**config.mk**
```make
export PLATFORM = asap7
export DESIGN_NAME = oursring_resp_route_flat
export DESIGN_NICKNAME = d
export VERILOG_FILES = /design/src/rtl/pygmy_intf_typedef.sv /design/src/rtl/oursring_resp_route_if.sv /design/src/rtl/oursring_resp_route_buf.sv /design/src/rtl/oursring_resp_route.sv /design/src/flat_wrapper.sv
export SDC_FILE = /design/constraint.sdc
export NUM_CORES = 1
export LEC_CHECK = 0
export ABC_AREA = 1
export BUFFER_PORTS_ARGS = -buffer_cell BUFx3_ASAP7_75t_R
export CORE_ASPECT_RATIO = 0.7
export CORE_MARGIN = 1.2
export CORE_UTILIZATION = 55
export CORNER = WC
export CTS_CLUSTER_DIAMETER = 50
export CTS_CLUSTER_SIZE = 20
export DETAILED_ROUTE_END_ITERATION = 12
export HOLD_SLACK_MARGIN = 15.0
export MAX_ROUTING_LAYER = M5
export PLACE_DENSITY = 0.8
export SLEW_MARGIN = 30
export SYNTH_ARGS = -nofsm -noshare
export SYNTH_HDL_FRONTEND = slang
export SYNTH_SLANG_ARGS = --single-unit
```
**constraint.sdc**
```tcl
# times in ps, capacitances in fF
create_clock -name clk -period 900 [get_ports clk]
set_clock_uncertainty 15 [all_clocks]
set_input_delay 135 -clock clk [delete_from_list [all_inputs] [get_ports clk]]
set_output_delay 135 -clock clk [all_outputs]
set_load 1 [all_outputs]
```
**src/rtl/pygmy_intf_typedef.sv**
```systemverilog
// Shared ring interface types: station id width, response payloads and
// the helper that extracts a response's destination station id.
package pygmy_intf_typedef;

    localparam int RING_STATION_ID_WIDTH = 4;
    localparam int RESP_ID_WIDTH = 8;
    localparam int RESP_DATA_WIDTH = 64;

    typedef logic [RESP_ID_WIDTH-1:0] oursring_resp_id_t;

    typedef struct packed {
        oursring_resp_id_t bid;
        logic [1:0]        bresp;
    } oursring_resp_if_b_t;

    typedef struct packed {
        oursring_resp_id_t          rid;
        logic [RESP_DATA_WIDTH-1:0] rdata;
        logic [1:0]                 rresp;
        logic                       rlast;
    } oursring_resp_if_r_t;

    // The destination station sits in the upper bits of the response id.
    function automatic logic [RING_STATION_ID_WIDTH-1:0] resp_dst_station(
        input oursring_resp_id_t id
    );
        return id[RESP_ID_WIDTH-1 -: RING_STATION_ID_WIDTH];
    endfunction

endpackage

```
**src/rtl/oursring_resp_route_if.sv**
```systemverilog
// B/R response bundle for N ring ports.
// master drives payload and valid, slave drives ready.
interface oursring_resp_route_if #(
    parameter int N = 3
);
    import pygmy_intf_typedef::*;

    oursring_resp_if_b_t [N-1:0] b;
    logic [N-1:0]                bvalid;
    logic [N-1:0]                bready;
    oursring_resp_if_r_t [N-1:0] r;
    logic [N-1:0]                rvalid;
    logic [N-1:0]                rready;

    modport master (
        output b, bvalid, r, rvalid,
        input  bready, rready
    );

    modport slave (
        input  b, bvalid, r, rvalid,
        output bready, rready
    );

endinterface

```
**src/rtl/oursring_resp_route_buf.sv**
```systemverilog
// One response channel: 2-entry skid FIFO that decodes the destination
// at enqueue, stores a one-hot match, and silently drops unroutable beats.
module oursring_resp_route_buf
    import pygmy_intf_typedef::*;
#(
    parameter type T     = oursring_resp_if_b_t,
    parameter int  N_OUT = 3,
    parameter int  SW    = RING_STATION_ID_WIDTH
) (
    input  logic                     clk,
    input  logic                     rstn,
    input  logic [N_OUT-1:0][SW-1:0] station_id,
    input  T                         in_data,
    input  logic [SW-1:0]            in_dst,
    input  logic                     in_valid,
    output logic                     in_ready,
    output T                         out_data,
    output logic                     out_valid,
    input  logic                     out_ready,
    output logic [N_OUT-1:0]         out_match,
    output logic                     drop
);

    T                 mem [2];
    logic [N_OUT-1:0] mat [2];
    logic             wr_ptr;
    logic             rd_ptr;
    logic [1:0]       cnt;
    logic [1:0]       cnt_nxt;
    logic             rdy_q;
    logic [N_OUT-1:0] hit;
    logic [N_OUT-1:0] hit_1h;
    logic [N_OUT-1:0] head_match;
    logic             nonempty;
    logic             enq;
    logic             deq;

    always_comb begin
        hit = '0;
        for (int j = 0; j < N_OUT; j++) begin
            hit[j] = (in_dst == station_id[j]);
        end
    end

    // Isolate the lowest set bit so duplicate station ids route to one output.
    assign hit_1h = hit & (~hit + N_OUT'(1));

    assign nonempty   = (cnt != 2'd0);
    assign head_match = mat[rd_ptr];
    assign out_valid  = nonempty && (head_match != '0);
    assign drop       = nonempty && (head_match == '0);
    assign out_data   = mem[rd_ptr];
    assign out_match  = out_valid ? head_match : '0;

    assign in_ready = rdy_q && rstn;
    assign enq      = in_valid && in_ready;
    assign deq      = (out_valid && out_ready) || drop;

    always_comb begin
        cnt_nxt = cnt;
        unique case (1'b1)
            enq && !deq: cnt_nxt = cnt + 2'd1;
            deq && !enq: cnt_nxt = cnt - 2'd1;
            default:     cnt_nxt = cnt;
        endcase
    end

    always_ff @(posedge clk) begin
        if (!rstn) begin
            wr_ptr <= 1'b0;
            rd_ptr <= 1'b0;
            cnt    <= 2'd0;
            rdy_q  <= 1'b1;
            mat[0] <= '0;
            mat[1] <= '0;
        end else begin
            cnt   <= cnt_nxt;
            rdy_q <= (cnt_nxt != 2'd2);
            if (enq) begin
                wr_ptr      <= ~wr_ptr;
                mat[wr_ptr] <= hit_1h;
            end
            if (deq) begin
                rd_ptr <= ~rd_ptr;
            end
        end
    end

    always_ff @(posedge clk) begin
        if (enq) begin
            mem[wr_ptr] <= in_data;
        end
    end

endmodule

```
**src/rtl/oursring_resp_route.sv**
```systemverilog
// Ingress routing stage ahead of the oursring response crossbar.
// Optional per-input drop counters: define OURSRING_RESP_ROUTE_ERR_CNT_EN.
module oursring_resp_route
    import pygmy_intf_typedef::*;
#(
    parameter int N_IN_PORT    = 3,
    parameter int N_OUT_PORT   = 3,
    parameter int STATION_ID_W = RING_STATION_ID_WIDTH
) (
    input  logic                                     clk,
    input  logic                                     rstn,
    input  logic [N_OUT_PORT-1:0][STATION_ID_W-1:0]  i_out_station_id,
    oursring_resp_route_if.slave                     i_resp_if,
    oursring_resp_route_if.master                    o_resp_if,
    output logic [N_IN_PORT-1:0][N_OUT_PORT-1:0]     o_is_b_dst_match,
    output logic [N_IN_PORT-1:0][N_OUT_PORT-1:0]     o_is_r_dst_match
`ifdef OURSRING_RESP_ROUTE_ERR_CNT_EN
    ,
    output logic [N_IN_PORT-1:0][7:0]                o_drop_cnt,
    output logic                                     o_drop_err
`endif
);

    oursring_resp_if_b_t [N_IN_PORT-1:0] b_out;
    oursring_resp_if_r_t [N_IN_PORT-1:0] r_out;
    logic [N_IN_PORT-1:0] b_valid;
    logic [N_IN_PORT-1:0] r_valid;
    logic [N_IN_PORT-1:0] b_ready;
    logic [N_IN_PORT-1:0] r_ready;
    logic [N_IN_PORT-1:0] b_drop;
    logic [N_IN_PORT-1:0] r_drop;

    for (genvar p = 0; p < N_IN_PORT; p++) begin : g_port
        logic [STATION_ID_W-1:0] b_dst;
        logic [STATION_ID_W-1:0] r_dst;

        assign b_dst = STATION_ID_W'(resp_dst_station(i_resp_if.b[p].bid));
        assign r_dst = STATION_ID_W'(resp_dst_station(i_resp_if.r[p].rid));

        oursring_resp_route_buf #(
            .T     (oursring_resp_if_b_t),
            .N_OUT (N_OUT_PORT),
            .SW    (STATION_ID_W)
        ) u_b (
            .clk        (clk),
            .rstn       (rstn),
            .station_id (i_out_station_id),
            .in_data    (i_resp_if.b[p]),
            .in_dst     (b_dst),
            .in_valid   (i_resp_if.bvalid[p]),
            .in_ready   (b_ready[p]),
            .out_data   (b_out[p]),
            .out_valid  (b_valid[p]),
            .out_ready  (o_resp_if.bready[p]),
            .out_match  (o_is_b_dst_match[p]),
            .drop       (b_drop[p])
        );

        oursring_resp_route_buf #(
            .T     (oursring_resp_if_r_t),
            .N_OUT (N_OUT_PORT),
            .SW    (STATION_ID_W)
        ) u_r (
            .clk        (clk),
            .rstn       (rstn),
            .station_id (i_out_station_id),
            .in_data    (i_resp_if.r[p]),
            .in_dst     (r_dst),
            .in_valid   (i_resp_if.rvalid[p]),
            .in_ready   (r_ready[p]),
            .out_data   (r_out[p]),
            .out_valid  (r_valid[p]),
            .out_ready  (o_resp_if.rready[p]),
            .out_match  (o_is_r_dst_match[p]),
            .drop       (r_drop[p])
        );
    end

    assign i_resp_if.bready = b_ready;
    assign i_resp_if.rready = r_ready;
    assign o_resp_if.b      = b_out;
    assign o_resp_if.r      = r_out;
    assign o_resp_if.bvalid = b_valid;
    assign o_resp_if.rvalid = r_valid;

`ifdef OURSRING_RESP_ROUTE_ERR_CNT_EN
    logic [N_IN_PORT-1:0][7:0] drop_cnt;
    logic                      drop_err;

    // B and R drops of one input share a counter that saturates at 255.
    function automatic logic [7:0] drop_sat(
        input logic [7:0] c,
        input logic       a,
        input logic       b
    );
        logic [8:0] sum;
        sum = {1'b0, c} + {8'd0, a} + {8'd0, b};
        return sum[8] ? 8'hff : sum[7:0];
    endfunction

    always_ff @(posedge clk) begin
        if (!rstn) begin
            drop_cnt <= '0;
            drop_err <= 1'b0;
        end else begin
            for (int p = 0; p < N_IN_PORT; p++) begin
                drop_cnt[p] <= drop_sat(drop_cnt[p], b_drop[p], r_drop[p]);
            end
            drop_err <= drop_err | (|b_drop) | (|r_drop);
        end
    end

    assign o_drop_cnt = drop_cnt;
    assign o_drop_err = drop_err;
`else
    logic unused_drop;
    assign unused_drop = ^{b_drop, r_drop};
`endif

endmodule
```
**src/flat_wrapper.sv**
```systemverilog
// flat-port wrapper written by rule: the top's interface ports become plain ports
module oursring_resp_route_flat import pygmy_intf_typedef::*;
#(
    parameter int N_IN_PORT    = 3,
    parameter int N_OUT_PORT   = 3,
    parameter int STATION_ID_W = RING_STATION_ID_WIDTH
)
  (clk, rstn, i_out_station_id, o_is_b_dst_match, o_is_r_dst_match, i_resp_if_b, i_resp_if_bvalid, i_resp_if_r, i_resp_if_rvalid, i_resp_if_bready, i_resp_if_rready, o_resp_if_b, o_resp_if_bvalid, o_resp_if_r, o_resp_if_rvalid, o_resp_if_bready, o_resp_if_rready);
  oursring_resp_route_if i_resp_if_i ();
  oursring_resp_route_if o_resp_if_i ();
  input  logic clk;
  input  logic rstn;
  input  logic [N_OUT_PORT-1:0][STATION_ID_W-1:0] i_out_station_id;
  output logic [N_IN_PORT-1:0][N_OUT_PORT-1:0] o_is_b_dst_match;
  output logic [N_IN_PORT-1:0][N_OUT_PORT-1:0] o_is_r_dst_match;
  input wire logic [$bits(i_resp_if_i.b)-1:0] i_resp_if_b;
  input wire logic [$bits(i_resp_if_i.bvalid)-1:0] i_resp_if_bvalid;
  input wire logic [$bits(i_resp_if_i.r)-1:0] i_resp_if_r;
  input wire logic [$bits(i_resp_if_i.rvalid)-1:0] i_resp_if_rvalid;
  output wire logic [$bits(i_resp_if_i.bready)-1:0] i_resp_if_bready;
  output wire logic [$bits(i_resp_if_i.rready)-1:0] i_resp_if_rready;
  output wire logic [$bits(o_resp_if_i.b)-1:0] o_resp_if_b;
  output wire logic [$bits(o_resp_if_i.bvalid)-1:0] o_resp_if_bvalid;
  output wire logic [$bits(o_resp_if_i.r)-1:0] o_resp_if_r;
  output wire logic [$bits(o_resp_if_i.rvalid)-1:0] o_resp_if_rvalid;
  input wire logic [$bits(o_resp_if_i.bready)-1:0] o_resp_if_bready;
  input wire logic [$bits(o_resp_if_i.rready)-1:0] o_resp_if_rready;
  assign i_resp_if_i.b = i_resp_if_b;
  assign i_resp_if_i.bvalid = i_resp_if_bvalid;
  assign i_resp_if_i.r = i_resp_if_r;
  assign i_resp_if_i.rvalid = i_resp_if_rvalid;
  assign i_resp_if_bready = i_resp_if_i.bready;
  assign i_resp_if_rready = i_resp_if_i.rready;
  assign o_resp_if_b = o_resp_if_i.b;
  assign o_resp_if_bvalid = o_resp_if_i.bvalid;
  assign o_resp_if_r = o_resp_if_i.r;
  assign o_resp_if_rvalid = o_resp_if_i.rvalid;
  assign o_resp_if_i.bready = o_resp_if_bready;
  assign o_resp_if_i.rready = o_resp_if_rready;
  oursring_resp_route #(.N_IN_PORT(N_IN_PORT), .N_OUT_PORT(N_OUT_PORT), .STATION_ID_W(STATION_ID_W)) u_core (.clk(clk), .rstn(rstn), .i_out_station_id(i_out_station_id), .i_resp_if(i_resp_if_i), .o_resp_if(o_resp_if_i), .o_is_b_dst_match(o_is_b_dst_match), .o_is_r_dst_match(o_is_r_dst_match));
endmodule
```
==> flow_summary.json, run 1 <==
{
  "status": "completed",
  "grt_pass1_wl_mm": 13.0,
  "ctsResizeCount": 0,
  "syn_area_um2": 387,
  "die_y_um": 24.6,
  "cts_tree": "built",
  "power.leakage_nw": 5540,
  "p_total_w": 0.00289,
  "crit_path_end_kind": "output port",
  "clk_latency_ps": 130,
  "avgSynthCellArea_um2": 0.125,
  "crit_type": "flop to output port",
  "die_w_um": 34.1,
  "post_drt_wl_per_cell_um": 2.17,
  "place_congestion": 0.612,
  "timing.rr.end": "u_core.g_port[2].u_r.cnt[0]",
  "grt_pass1_vias": 24953,
  "drcViolationCount": 0,
  "overflow": 0,
  "yosys_warnings": 1,
  "drive_gt1_share_pct": 27.5,
  "cts_buffer_depth": 3,
  "min_period_ps": 762,
  "hold_violations": 0,
  "vias_per_cell": 7.06,
  "max_slew_margin_pct": 30.3,
  "worst_r2r_path_depth": 10,
  "diodes": 0,
  "ant_nets": 0,
  "drt_iter0_markers": 563,
  "p_clk_share_pct": 15.0,
  "nNetsFinal": 4027,
  "endpoint": "o_resp_if_r[184]",
  "io_buffers": 565,
  "setup_tns_ps": 0,
  "tightest_slew_ps": 223,
  "cts_max_level": 2,
  "grt.total_usage_pct": 15.2,
  "switching_share_pct": 32.4,
  "synth_seq_area_share_pct": 43.9,
  "p_switching_w": 0.000936,
  "hold_start": "i_resp_if_r[52]",
  "ys_ff_latch": 582,
  "fmax_ghz": 1.31,
  "required_ps": 750,
  "synth.distinct_cells": 33,
  "hpwl_mm": 6.20,
  "min_path_type": "primary input to flop",
  "pwr-share-seq_pct": 42.2,
  "core-area_um2": 692,
  "rsz0062_at_grt": "no",
  "cp-start-kind": "flop",
  "finalSetupViolations": 0,
  "dr.pass1.iters": 4,
  "synthToLayoutAreaGrowth_pct": 18.9,
  "intPower_w": 0.00195,
  "syn_nets": 3385,
  "num_io_pins": 566,
  "numCtsBuffers": 35,
  "p_comb_share_pct": 42.9,
  "clock-sinks": 582,
  "die-area_um2": 839,
  "maxCapViolCount": 0,
  "start_util_pct": 55.9,
  "syn-instance-count": 3104,
  "arrival_ps": 612,
  "power_density_mw_per_mm2": 6270,
  "ctsRootBufferMaster": "BUFx8",
  "reg2reg_slack_ps": 339,
  "clk_pin_slew_worst_paths_ps": 25,
  "grt_start_max_net_pins": 85,
  "slew_viol_final": 0,
  "vias": 28053,
  "finalCritPeriodShare_pct": 84.7,
  "row_count": 81,
  "vdd_drop_max_mv": 3.87,
  "drt_wl_total_mm": 8.62,
  "cp_max_fo": 37
}
-- power groups by stage --
stage | logic (W) | clock network, W | registers [W]
6_report | 0.00124 | 0.000433 | 0.00122
5_1_grt | 0.00130 | 0.000454 | 0.00123
4_1_cts | 0.00123 | 0.000435 | 0.00122
3_5_place_dp | 0.00121 | 0 | 0.00124
3_3_place_gp | 0.00119 | 0 | 0.00124
2_1_floorplan | 0.000883 | 0 | 0.00120
-- metrics by stage --
stage | instance area (um2) | utilization, % | hold slack [ps] | instances | worst slack, ps
5_1_grt | 460 | 66.5 | 15.1 | 3975 | 117
4_1_cts | 452 | 65.2 | 15.0 | 3876 | 147
3_3_place_gp | 427 | 61.7 | 62.0 | 3680 | 196
6_report | 460 | 66.5 | 20.3 | 3975 | 138
3_5_place_dp | 429 | 62.0 | 62.8 | 3688 | 197
2_1_floorplan | 387 | - | 60.2 | 3104 | 453
-- layout make-up --
type                       count  area, um2
clock inverter                 1      0.408
multi-input combinational   1944        183
sequential                   582        170
tap                          203       5.92
fill                        3423        232
clock buffer                  62       13.0
inverter                     352       15.6
timing repair buffer         831       72.2
-- logic make-up (layout without fill, tap and decap cells) --
group,after synthesis,after routing,synth area share [%]
DFF,582,582,43.9
buffers and inverters,578,1246,8.82
xor gates and xnor gates,78,78,3.23
AOI/OAI and AO/OA,891,891,21.4
and+or+nand+nor,975,975,22.7
-- layer usage --
metal	part of all wire, %	vias to the layer above	wire [um]	global-route usage (%)
M1	-	11284	-	-
M2	38	14596	3250	27.4
M3	45	1687	3840	21.6
M4	11	486	989	3.86
M5	6.3	0	540	4.80
M6	0	0	0	-
M7	0	-	0	-
-- how the worst min path moves through the flow --
stage               cells past startpoint                         endpoint  slack, ps
floorplan                               1   u_core.g_port[1].u_r.mat[1][2]         60
global route                            2  u_core.g_port[2].u_r.mem[1][58]         15
CTS                                     2  u_core.g_port[0].u_r.mem[1][64]         15
detailed placement                      1   u_core.g_port[2].u_b.mat[1][2]         63
finish                                  2  u_core.g_port[0].u_r.mem[1][52]         20
global placement                        1   u_core.g_port[2].u_r.mat[1][2]         62
-- sequential cells by signal (all words and copies together) (netlist names), 6 cells and up, named ones only --
signal and flops:
u_core.g_port.u_r.mem 450, u_core.g_port.u_b.mem 60, u_core.g_port.u_b.mat 18, u_core.g_port.u_r.mat 18, u_core.g_port.u_b.cnt 6, u_core.g_port.u_r.cnt 6
-- worst max-delay path, stage by stage, from the launching register on --
cell,delay (ps)
DFFHQNx3,176
BUFx5,106
BUFx12f,51
BUFx16f,43
NOR2x1,19
AO21x1,38
BUFx3,30
-- placed cells by master (no fill, tap or decap), types with 6 or more instances in the layout --
cell	n
NOR3x1	12
NOR2x2	6
XOR2x2	24
OR3x1	9
BUFx3	576
BUFx16f	36
XNOR2x2	54
BUFx2	253
DFFHQNx1	575
AND3x1	264
OA21x2	18
NOR2x1	549
NAND2x1	93
DFFHQNx3	6
AO21x1	762
INVx1	344
AOI22x1	6
NAND3x1	12
BUFx6f	11
OAI22x1	36
AOI21x1	36
AND4x1	6
OAI21x1	30
AND2x2	12
-- synthesized netlist by cell type (all sizes together) --
cell,instances,area [um2]
AND4,6,0.612
DFFHQN,582,170
NAND3,12,1.92
AOI22,6,0.875
NAND2,96,8.57
BUF,226,18.5
XOR2,24,3.85
OAI22,36,5.25
AND2,18,1.95
OAI21,30,3.50
OA21,18,1.84
INV,352,15.6
OR2,3,0.262
OR3,9,0.787
NOR3,12,1.92
NOR2,555,48.9
AO21,765,67.0
XNOR2,54,8.66
AND3,264,23.1
AOI21,36,4.20
-- repair_timing --
| action | 4_1_cts | 5_1_grt |
|---|---|---|
| setup buffers | 0 | 0 |
| hold endpoints to repair | 125 | 89 |
| hold buffers | 125 | 89 |
Power figures use the tool's default switching activity.
==> run 2: changes to the inputs <==
- ABC_AREA: 1 -> 0
- clock period: 900 -> 730 ps (I/O delays scaled with it)
==> flow_summary.json, run 2 <==
{
  "reg_top3": "u_core.g_port.u_r.mem (450), u_core.g_port.u_b.mem (60)",
  "fmax_ghz": 1.43,
  "synth_seq_area_share_pct": 43.9,
  "synth.distinct_cells": 28,
  "synthFlopType": "DFFHQNx1",
  "fin_hold_ws_ps": 22.8,
  "hpwl_mm": 6.37,
  "start_util_pct": 55.9,
  "overflow": 0,
  "max_slew_margin_pct": 30.0,
  "vias_per_cell": 6.98,
  "cp-start-kind": "flop",
  "drt_iter0_markers": 634,
  "die-area_um2": 837,
  "row_count": 81,
  "synthTopCellsByArea": "DFFHQNx1 (44%), AO21x1 (13%), OA21x2 (7.2%)",
  "syn-instance-count": 3085,
  "power.leakage_nw": 6090,
  "ys_async_sr_fraction_pct": 0,
  "cp_slowest_cell": "DFFHQNx3",
  "reg2reg_from": "u_core.g_port[2].u_r.rdy_q",
  "synth_top_cell_by_area": "DFFHQNx1",
  "reg2reg_slack_ps": 208,
  "post_drt_wl_per_cell_um": 2.21,
  "vias": 29115,
  "whs_path_depth": 3,
  "ctsResizeCount": 0,
  "min_period_ps": 699,
  "layout_commonest_cell": "DFFHQNx1",
  "numCtsBuffers": 35,
  "synth_top_area_share_pct": 43.9,
  "hold_start": "i_resp_if_b[1]",
  "cts_tree": "built",
  "critPathMaxStageDelay_ps": 168,
  "status": "completed",
  "hold_violations": 0,
  "final_cell_mix": "DFFHQNx1 (577), BUFx3 (572), AO21x1 (558)",
  "drt_wl_total_mm": 9.23,
  "cp_max_fo": 38,
  "clk_latency_ps": 131,
  "rsz0062_at_grt": "no",
  "grt_pass1_vias": 27366,
  "power_density_mw_per_mm2": 4680,
  "worst_r2r_path_depth": 6,
  "vdd_drop_max_mv": 3.61,
  "grt_start_max_net_pins": 91,
  "crit_path_end_kind": "output port",
  "cts_max_level": 2,
  "arrival_ps": 575,
  "tightest_slew_ps": 224,
  "clk_pin_slew_worst_paths_ps": 23,
  "yosys_warnings": 1,
  "min_path_type": "primary input to flop",
  "required_ps": 606,
  "drive_gt1_share_pct": 45.5,
  "yosys.cell_count.top_type": "DFFHQNx1",
  "ctsRootBufferMaster": "BUFx8",
  "top_register": "u_core.g_port.u_r.mem",
  "finalSetupViolations": 0,
  "slew_viol_final": 0,
  "dp_cells": 3662,
  "cpMostUsedCell": "BUFx16f",
  "place_congestion": 0.611,
  "syn_area_um2": 386,
  "grt_pass1_wl_mm": 13.9,
  "ys_ff_latch": 582,
  "timing.rr.end": "u_core.g_port[2].u_r.mem[0][58]",
  "grt.total_usage_pct": 16.3,
  "min_to": "u_core.g_port[0].u_b.mem[0][1]",
  "crit_type": "flop to output port",
  "drcViolationCount": 0,
  "syn_nets": 3366,
  "post-route-util_pct": 68.6,
  "core-area_um2": 691,
  "maxCapViolCount": 0,
  "setup_tns_ps": 0,
  "die_y_um": 24.6,
  "finalNonFillerCells": 4169,
  "die_w_um": 34.1,
  "num_io_pins": 566,
  "nNetsFinal": 4227,
  "ant_nets": 0,
  "ys_top_cells_by_count": "DFFHQNx1 (582), AO21x1 (558), INVx1 (321), NAND2x1 (299), AND2x2 (286)",
  "largest_reg_flops": 450,
  "finalCritPeriodShare_pct": 95.8,
  "diodes": 0,
  "io_buffers": 565,
  "synthToLayoutAreaGrowth_pct": 22.7,
  "avgSynthCellArea_um2": 0.125,
  "cts_buffer_depth": 3,
  "clock-sinks": 582,
  "dr.pass1.iters": 4,
  "worstPathCellList": "BUFx6f -> BUFx16f -> BUFx16f -> NAND2x1 -> OA21x2 -> BUFx3"
}
run 2: cell types whose count changed in the layout (fill, tap and decap cells not counted), sizes merged, moves of 30 or more:
cell	delta
AND2	+272
BUF	+217
AO21	-207
OA21	+256
AOI21	-30
NAND2	+203
OA211	+30
AND3	-196
NOR2	-288
INV	-30
OAI22	-36
run 2: repair_timing:
item                                   4_1_cts  5_1_grt
setup buffers                                0        0
endpoints found under the hold margin      463       97
hold buffers                               350       97
run 2: metal layers:
layer | share of wire [%] | routed length (um) | vias up | global-route usage [%]
M7 | 0 | 0 | - | -
M5 | 6.3 | 582 | 0 | 4.58
M1 | - | - | 11520 | -
M6 | 0 | 0 | 0 | -
M3 | 49 | 4520 | 1681 | 25.9
M2 | 35 | 3250 | 15362 | 27.4
M4 | 9.5 | 876 | 552 | 3.31
run 2: per-stage QoR:
step | total power, W | setup slack, ps | area [um2]
2_1_floorplan | 0.00149 | 290 | 386
3_3_place_gp | 0.00166 | 135 | 427
3_5_place_dp | 0.00167 | 132 | 428
4_1_cts | 0.00221 | 53.5 | 466
5_1_grt | 0.00228 | 6.02 | 474
6_report | 0.00222 | 30.9 | 474
run 2: kinds of logic (layout without fill, tap and decap cells):
logic type      count (synthesis)  count (layout)  synth area share [%]
simple gates                  975             975                  22.3
buf+inv                       552            1433                  8.46
compound gates                892             892                  21.8
xor+xnor                       84              84                  3.50
flops                         582             582                  43.9
run 2: worst max-delay path: cells and delay by family (launching register included):
family                 cells  cell delay [ps]
buffers and inverters      4              196
flip-flops                 1              168
AO/OA/AOI/OAI              1               38
AND/OR/NAND/NOR            1               24
run 2: final cells by class:
type	count	area [um2]
inverter	322	14.1
clock buffer	56	12.5
fill	3093	217
clock inverter	1	0.408
timing repair buffer	1054	87.4
tap	203	5.92
multi-input combinational	1951	184
sequential	582	170
run 2: how the worst max path moves through the flow:
| stage | cells past startpoint | slack (ps) | endpoint | from |
|---|---|---|---|---|
| floorplan | 5 | 290 | i_resp_if_bready[0] | rstn |
| global placement | 7 | 135 | u_core.g_port[1].u_r.mem[1][72] | rstn |
| detailed placement | 7 | 132 | u_core.g_port[1].u_r.mem[1][68] | rstn |
| CTS | 4 | 54 | o_resp_if_r[40] | flop |
| global route | 6 | 6 | o_resp_if_r[114] | flop |
| finish | 6 | 31 | o_resp_if_r[114] | flop |
run 2: where the power goes:
group	internal (W)	switching [W]	total, W
Sequential	0.000977	0.0000775	0.00106
Combinational	0.000374	0.000259	0.000637
Clock	0.000274	0.000251	0.000526
==> run 3: changes to the inputs <==
==> constraint.sdc (replaced) <==
# times in ps, capacitances in fF
create_clock -name clk -period 730 [get_ports clk]
set_clock_uncertainty 15 [all_clocks]
set_input_delay 73 -clock clk [delete_from_list [all_inputs] [get_ports clk]]
set_output_delay 73 -clock clk [all_outputs]
set_load 1 [all_outputs]
==> flow_summary.json, run 3 (same netlist as run 2, synthesis figures left out) <==
{
  "drt_wl_total_mm": 9.55,
  "hpwl_mm": 6.39,
  "finalSetupViolations": 0,
  "cp_num_buf_inv": 2,
  "min_path_type": "primary input to flop",
  "io_buffers": 565,
  "crit_type": "flop to output port",
  "max_slew_margin_pct": 26.4,
  "fin_hold_ws_ps": 25.0,
  "final_cell_mix": "BUFx2 (789), DFFHQNx1 (578), BUFx3 (573)",
  "finalCritPeriodShare_pct": 88.2,
  "die-area_um2": 837,
  "cts_max_level": 2,
  "drt_iter0_markers": 604,
  "post-route-util_pct": 72.0,
  "power.leakage_nw": 6420,
  "diodes": 0,
  "dr.pass1.iters": 6,
  "hold_violations": 0,
  "holdBufCountCts": 743,
  "crit_path_end_kind": "output port",
  "start_util_pct": 55.9,
  "layout_commonest_cell": "BUFx2",
  "status": "completed",
  "cp_slowest_cell": "DFFHQNx3",
  "cts_tree": "built",
  "finalNonFillerCells": 4483,
  "clk_pin_slew_worst_paths_ps": 22,
  "power_density_mw_per_mm2": 4580,
  "rsz0062_at_grt": "no",
  "drive_gt1_share_pct": 49.5,
  "required_ps": 642,
  "cp-start-kind": "flop",
  "num_io_pins": 566,
  "ctsResizeCount": 0,
  "die_w_um": 34.1,
  "row_count": 81,
  "crit_family": "flip-flops",
  "cts_setup_buffers": 0,
  "post_drt_wl_per_cell_um": 2.13,
  "ant_nets": 0,
  "cts_buffer_depth": 3,
  "tightest_slew_ps": 236,
  "setup_tns_ps": 0,
  "clk_latency_ps": 134,
  "vias": 30639,
  "dp_cells": 3661,
  "reg_top3": "u_core.g_port.u_r.mem (450), u_core.g_port.u_b.mem (60)",
  "vias_per_cell": 6.83,
  "numCtsBuffers": 35,
  "synthToLayoutAreaGrowth_pct": 28.7,
  "drcViolationCount": 0,
  "worstPathCellList": "BUFx6f -> NAND2x1 -> OA21x2 -> BUFx3",
  "slew_viol_final": 0,
  "grt_pass1_wl_mm": 14.7,
  "core-area_um2": 691,
  "fmax_ghz": 1.55,
  "largest_reg_flops": 450,
  "ctsRootBufferMaster": "BUFx8",
  "place_congestion": 0.603,
  "top_register": "u_core.g_port.u_r.mem",
  "grt_pass1_vias": 29413,
  "overflow": 0,
  "grt_start_max_net_pins": 89,
  "die_y_um": 24.6,
  "clock-sinks": 582,
  "maxCapViolCount": 0,
  "cp_max_fo": 80,
  "arrival_ps": 556,
  "nNetsFinal": 4547,
  "grt.total_usage_pct": 17.2,
  "vdd_drop_max_mv": 3.73,
  "critPathMaxStageDelay_ps": 179,
  "min_period_ps": 644
}
[run 3: cell count changes in the layout (fill, tap and decap cells not counted)]
| cell | previous run | this run |
|---|---|---|
| BUFx16f | 35 | 36 |
| BUFx6f | 13 | 14 |
| BUFx10 | 2 | 1 |
| DFFHQNx2 | 2 | 1 |
| BUFx3 | 572 | 573 |
| DFFHQNx1 | 577 | 578 |
| BUFx12f | 0 | 1 |
| BUFx5 | 6 | 5 |
| BUFx2 | 477 | 789 |
[run 3: power breakdown]
part / switching (W) / internal [W] / total (W)
registers: 0.0000756 / 0.000977 / 0.00105
clock network: 0.000251 / 0.000268 / 0.000520
logic: 0.000279 / 0.000420 / 0.000704
[run 3: per-layer routing]
| metal | vias to the layer above | wire (um) | track usage, % | part of all wire, % |
|---|---|---|---|---|
| M1 | 12153 | - | - | - |
| M4 | 534 | 987 | 3.77 | 10 |
| M3 | 1870 | 4780 | 28.2 | 50 |
| M5 | 0 | 555 | 4.63 | 5.8 |
| M2 | 16082 | 3230 | 27.8 | 34 |
| M6 | 0 | 0 | - | 0 |
| M7 | - | 0 | - | 0 |
[run 3: layout make-up]
class	instances	area (um2)
Timing Repair Buffer	1374	111
Tap cell	203	5.92
Multi-Input combinational cell	1951	184
Clock buffer	50	12.1
Fill cell	2985	194
Clock inverter	1	0.408
Sequential cell	582	170
Inverter	322	14.1
[run 3: worst register-to-register path, delay by kind of cell, from the launching register on]
kind,cells,stage delay (ps)
flops,1,82
simple gates,3,237
buf+inv,3,164
compound gates,1,39
[run 3: final timing paths]
kind / slack (ps) / endpoint / startpoint / depth (start not counted)
setup reg to reg: 182 / u_core.g_port[0].u_r.mem[0][10] / u_core.g_port[0].u_r.rdy_q / 7
hold / removal: 25 / u_core.g_port[0].u_r.mem[0][74] / i_resp_if_r[74] / 4
hold reg to reg: 82 / u_core.g_port[1].u_r.mem[1][74] / u_core.g_port[1].u_r.mem[1][74] / 2
setup / recovery: 86 / o_resp_if_r[116] / flop / 4
[run 3: per-stage QoR]
step / cell area (um2) / total power (W) / setup slack [ps]
floorplan: 386 / 0.00149 / 346
global placement: 426 / 0.00166 / 154
detailed placement: 428 / 0.00168 / 145
CTS: 495 / 0.00227 / 81.2
global route: 497 / 0.00234 / 58.7
finish: 497 / 0.00228 / 86.2
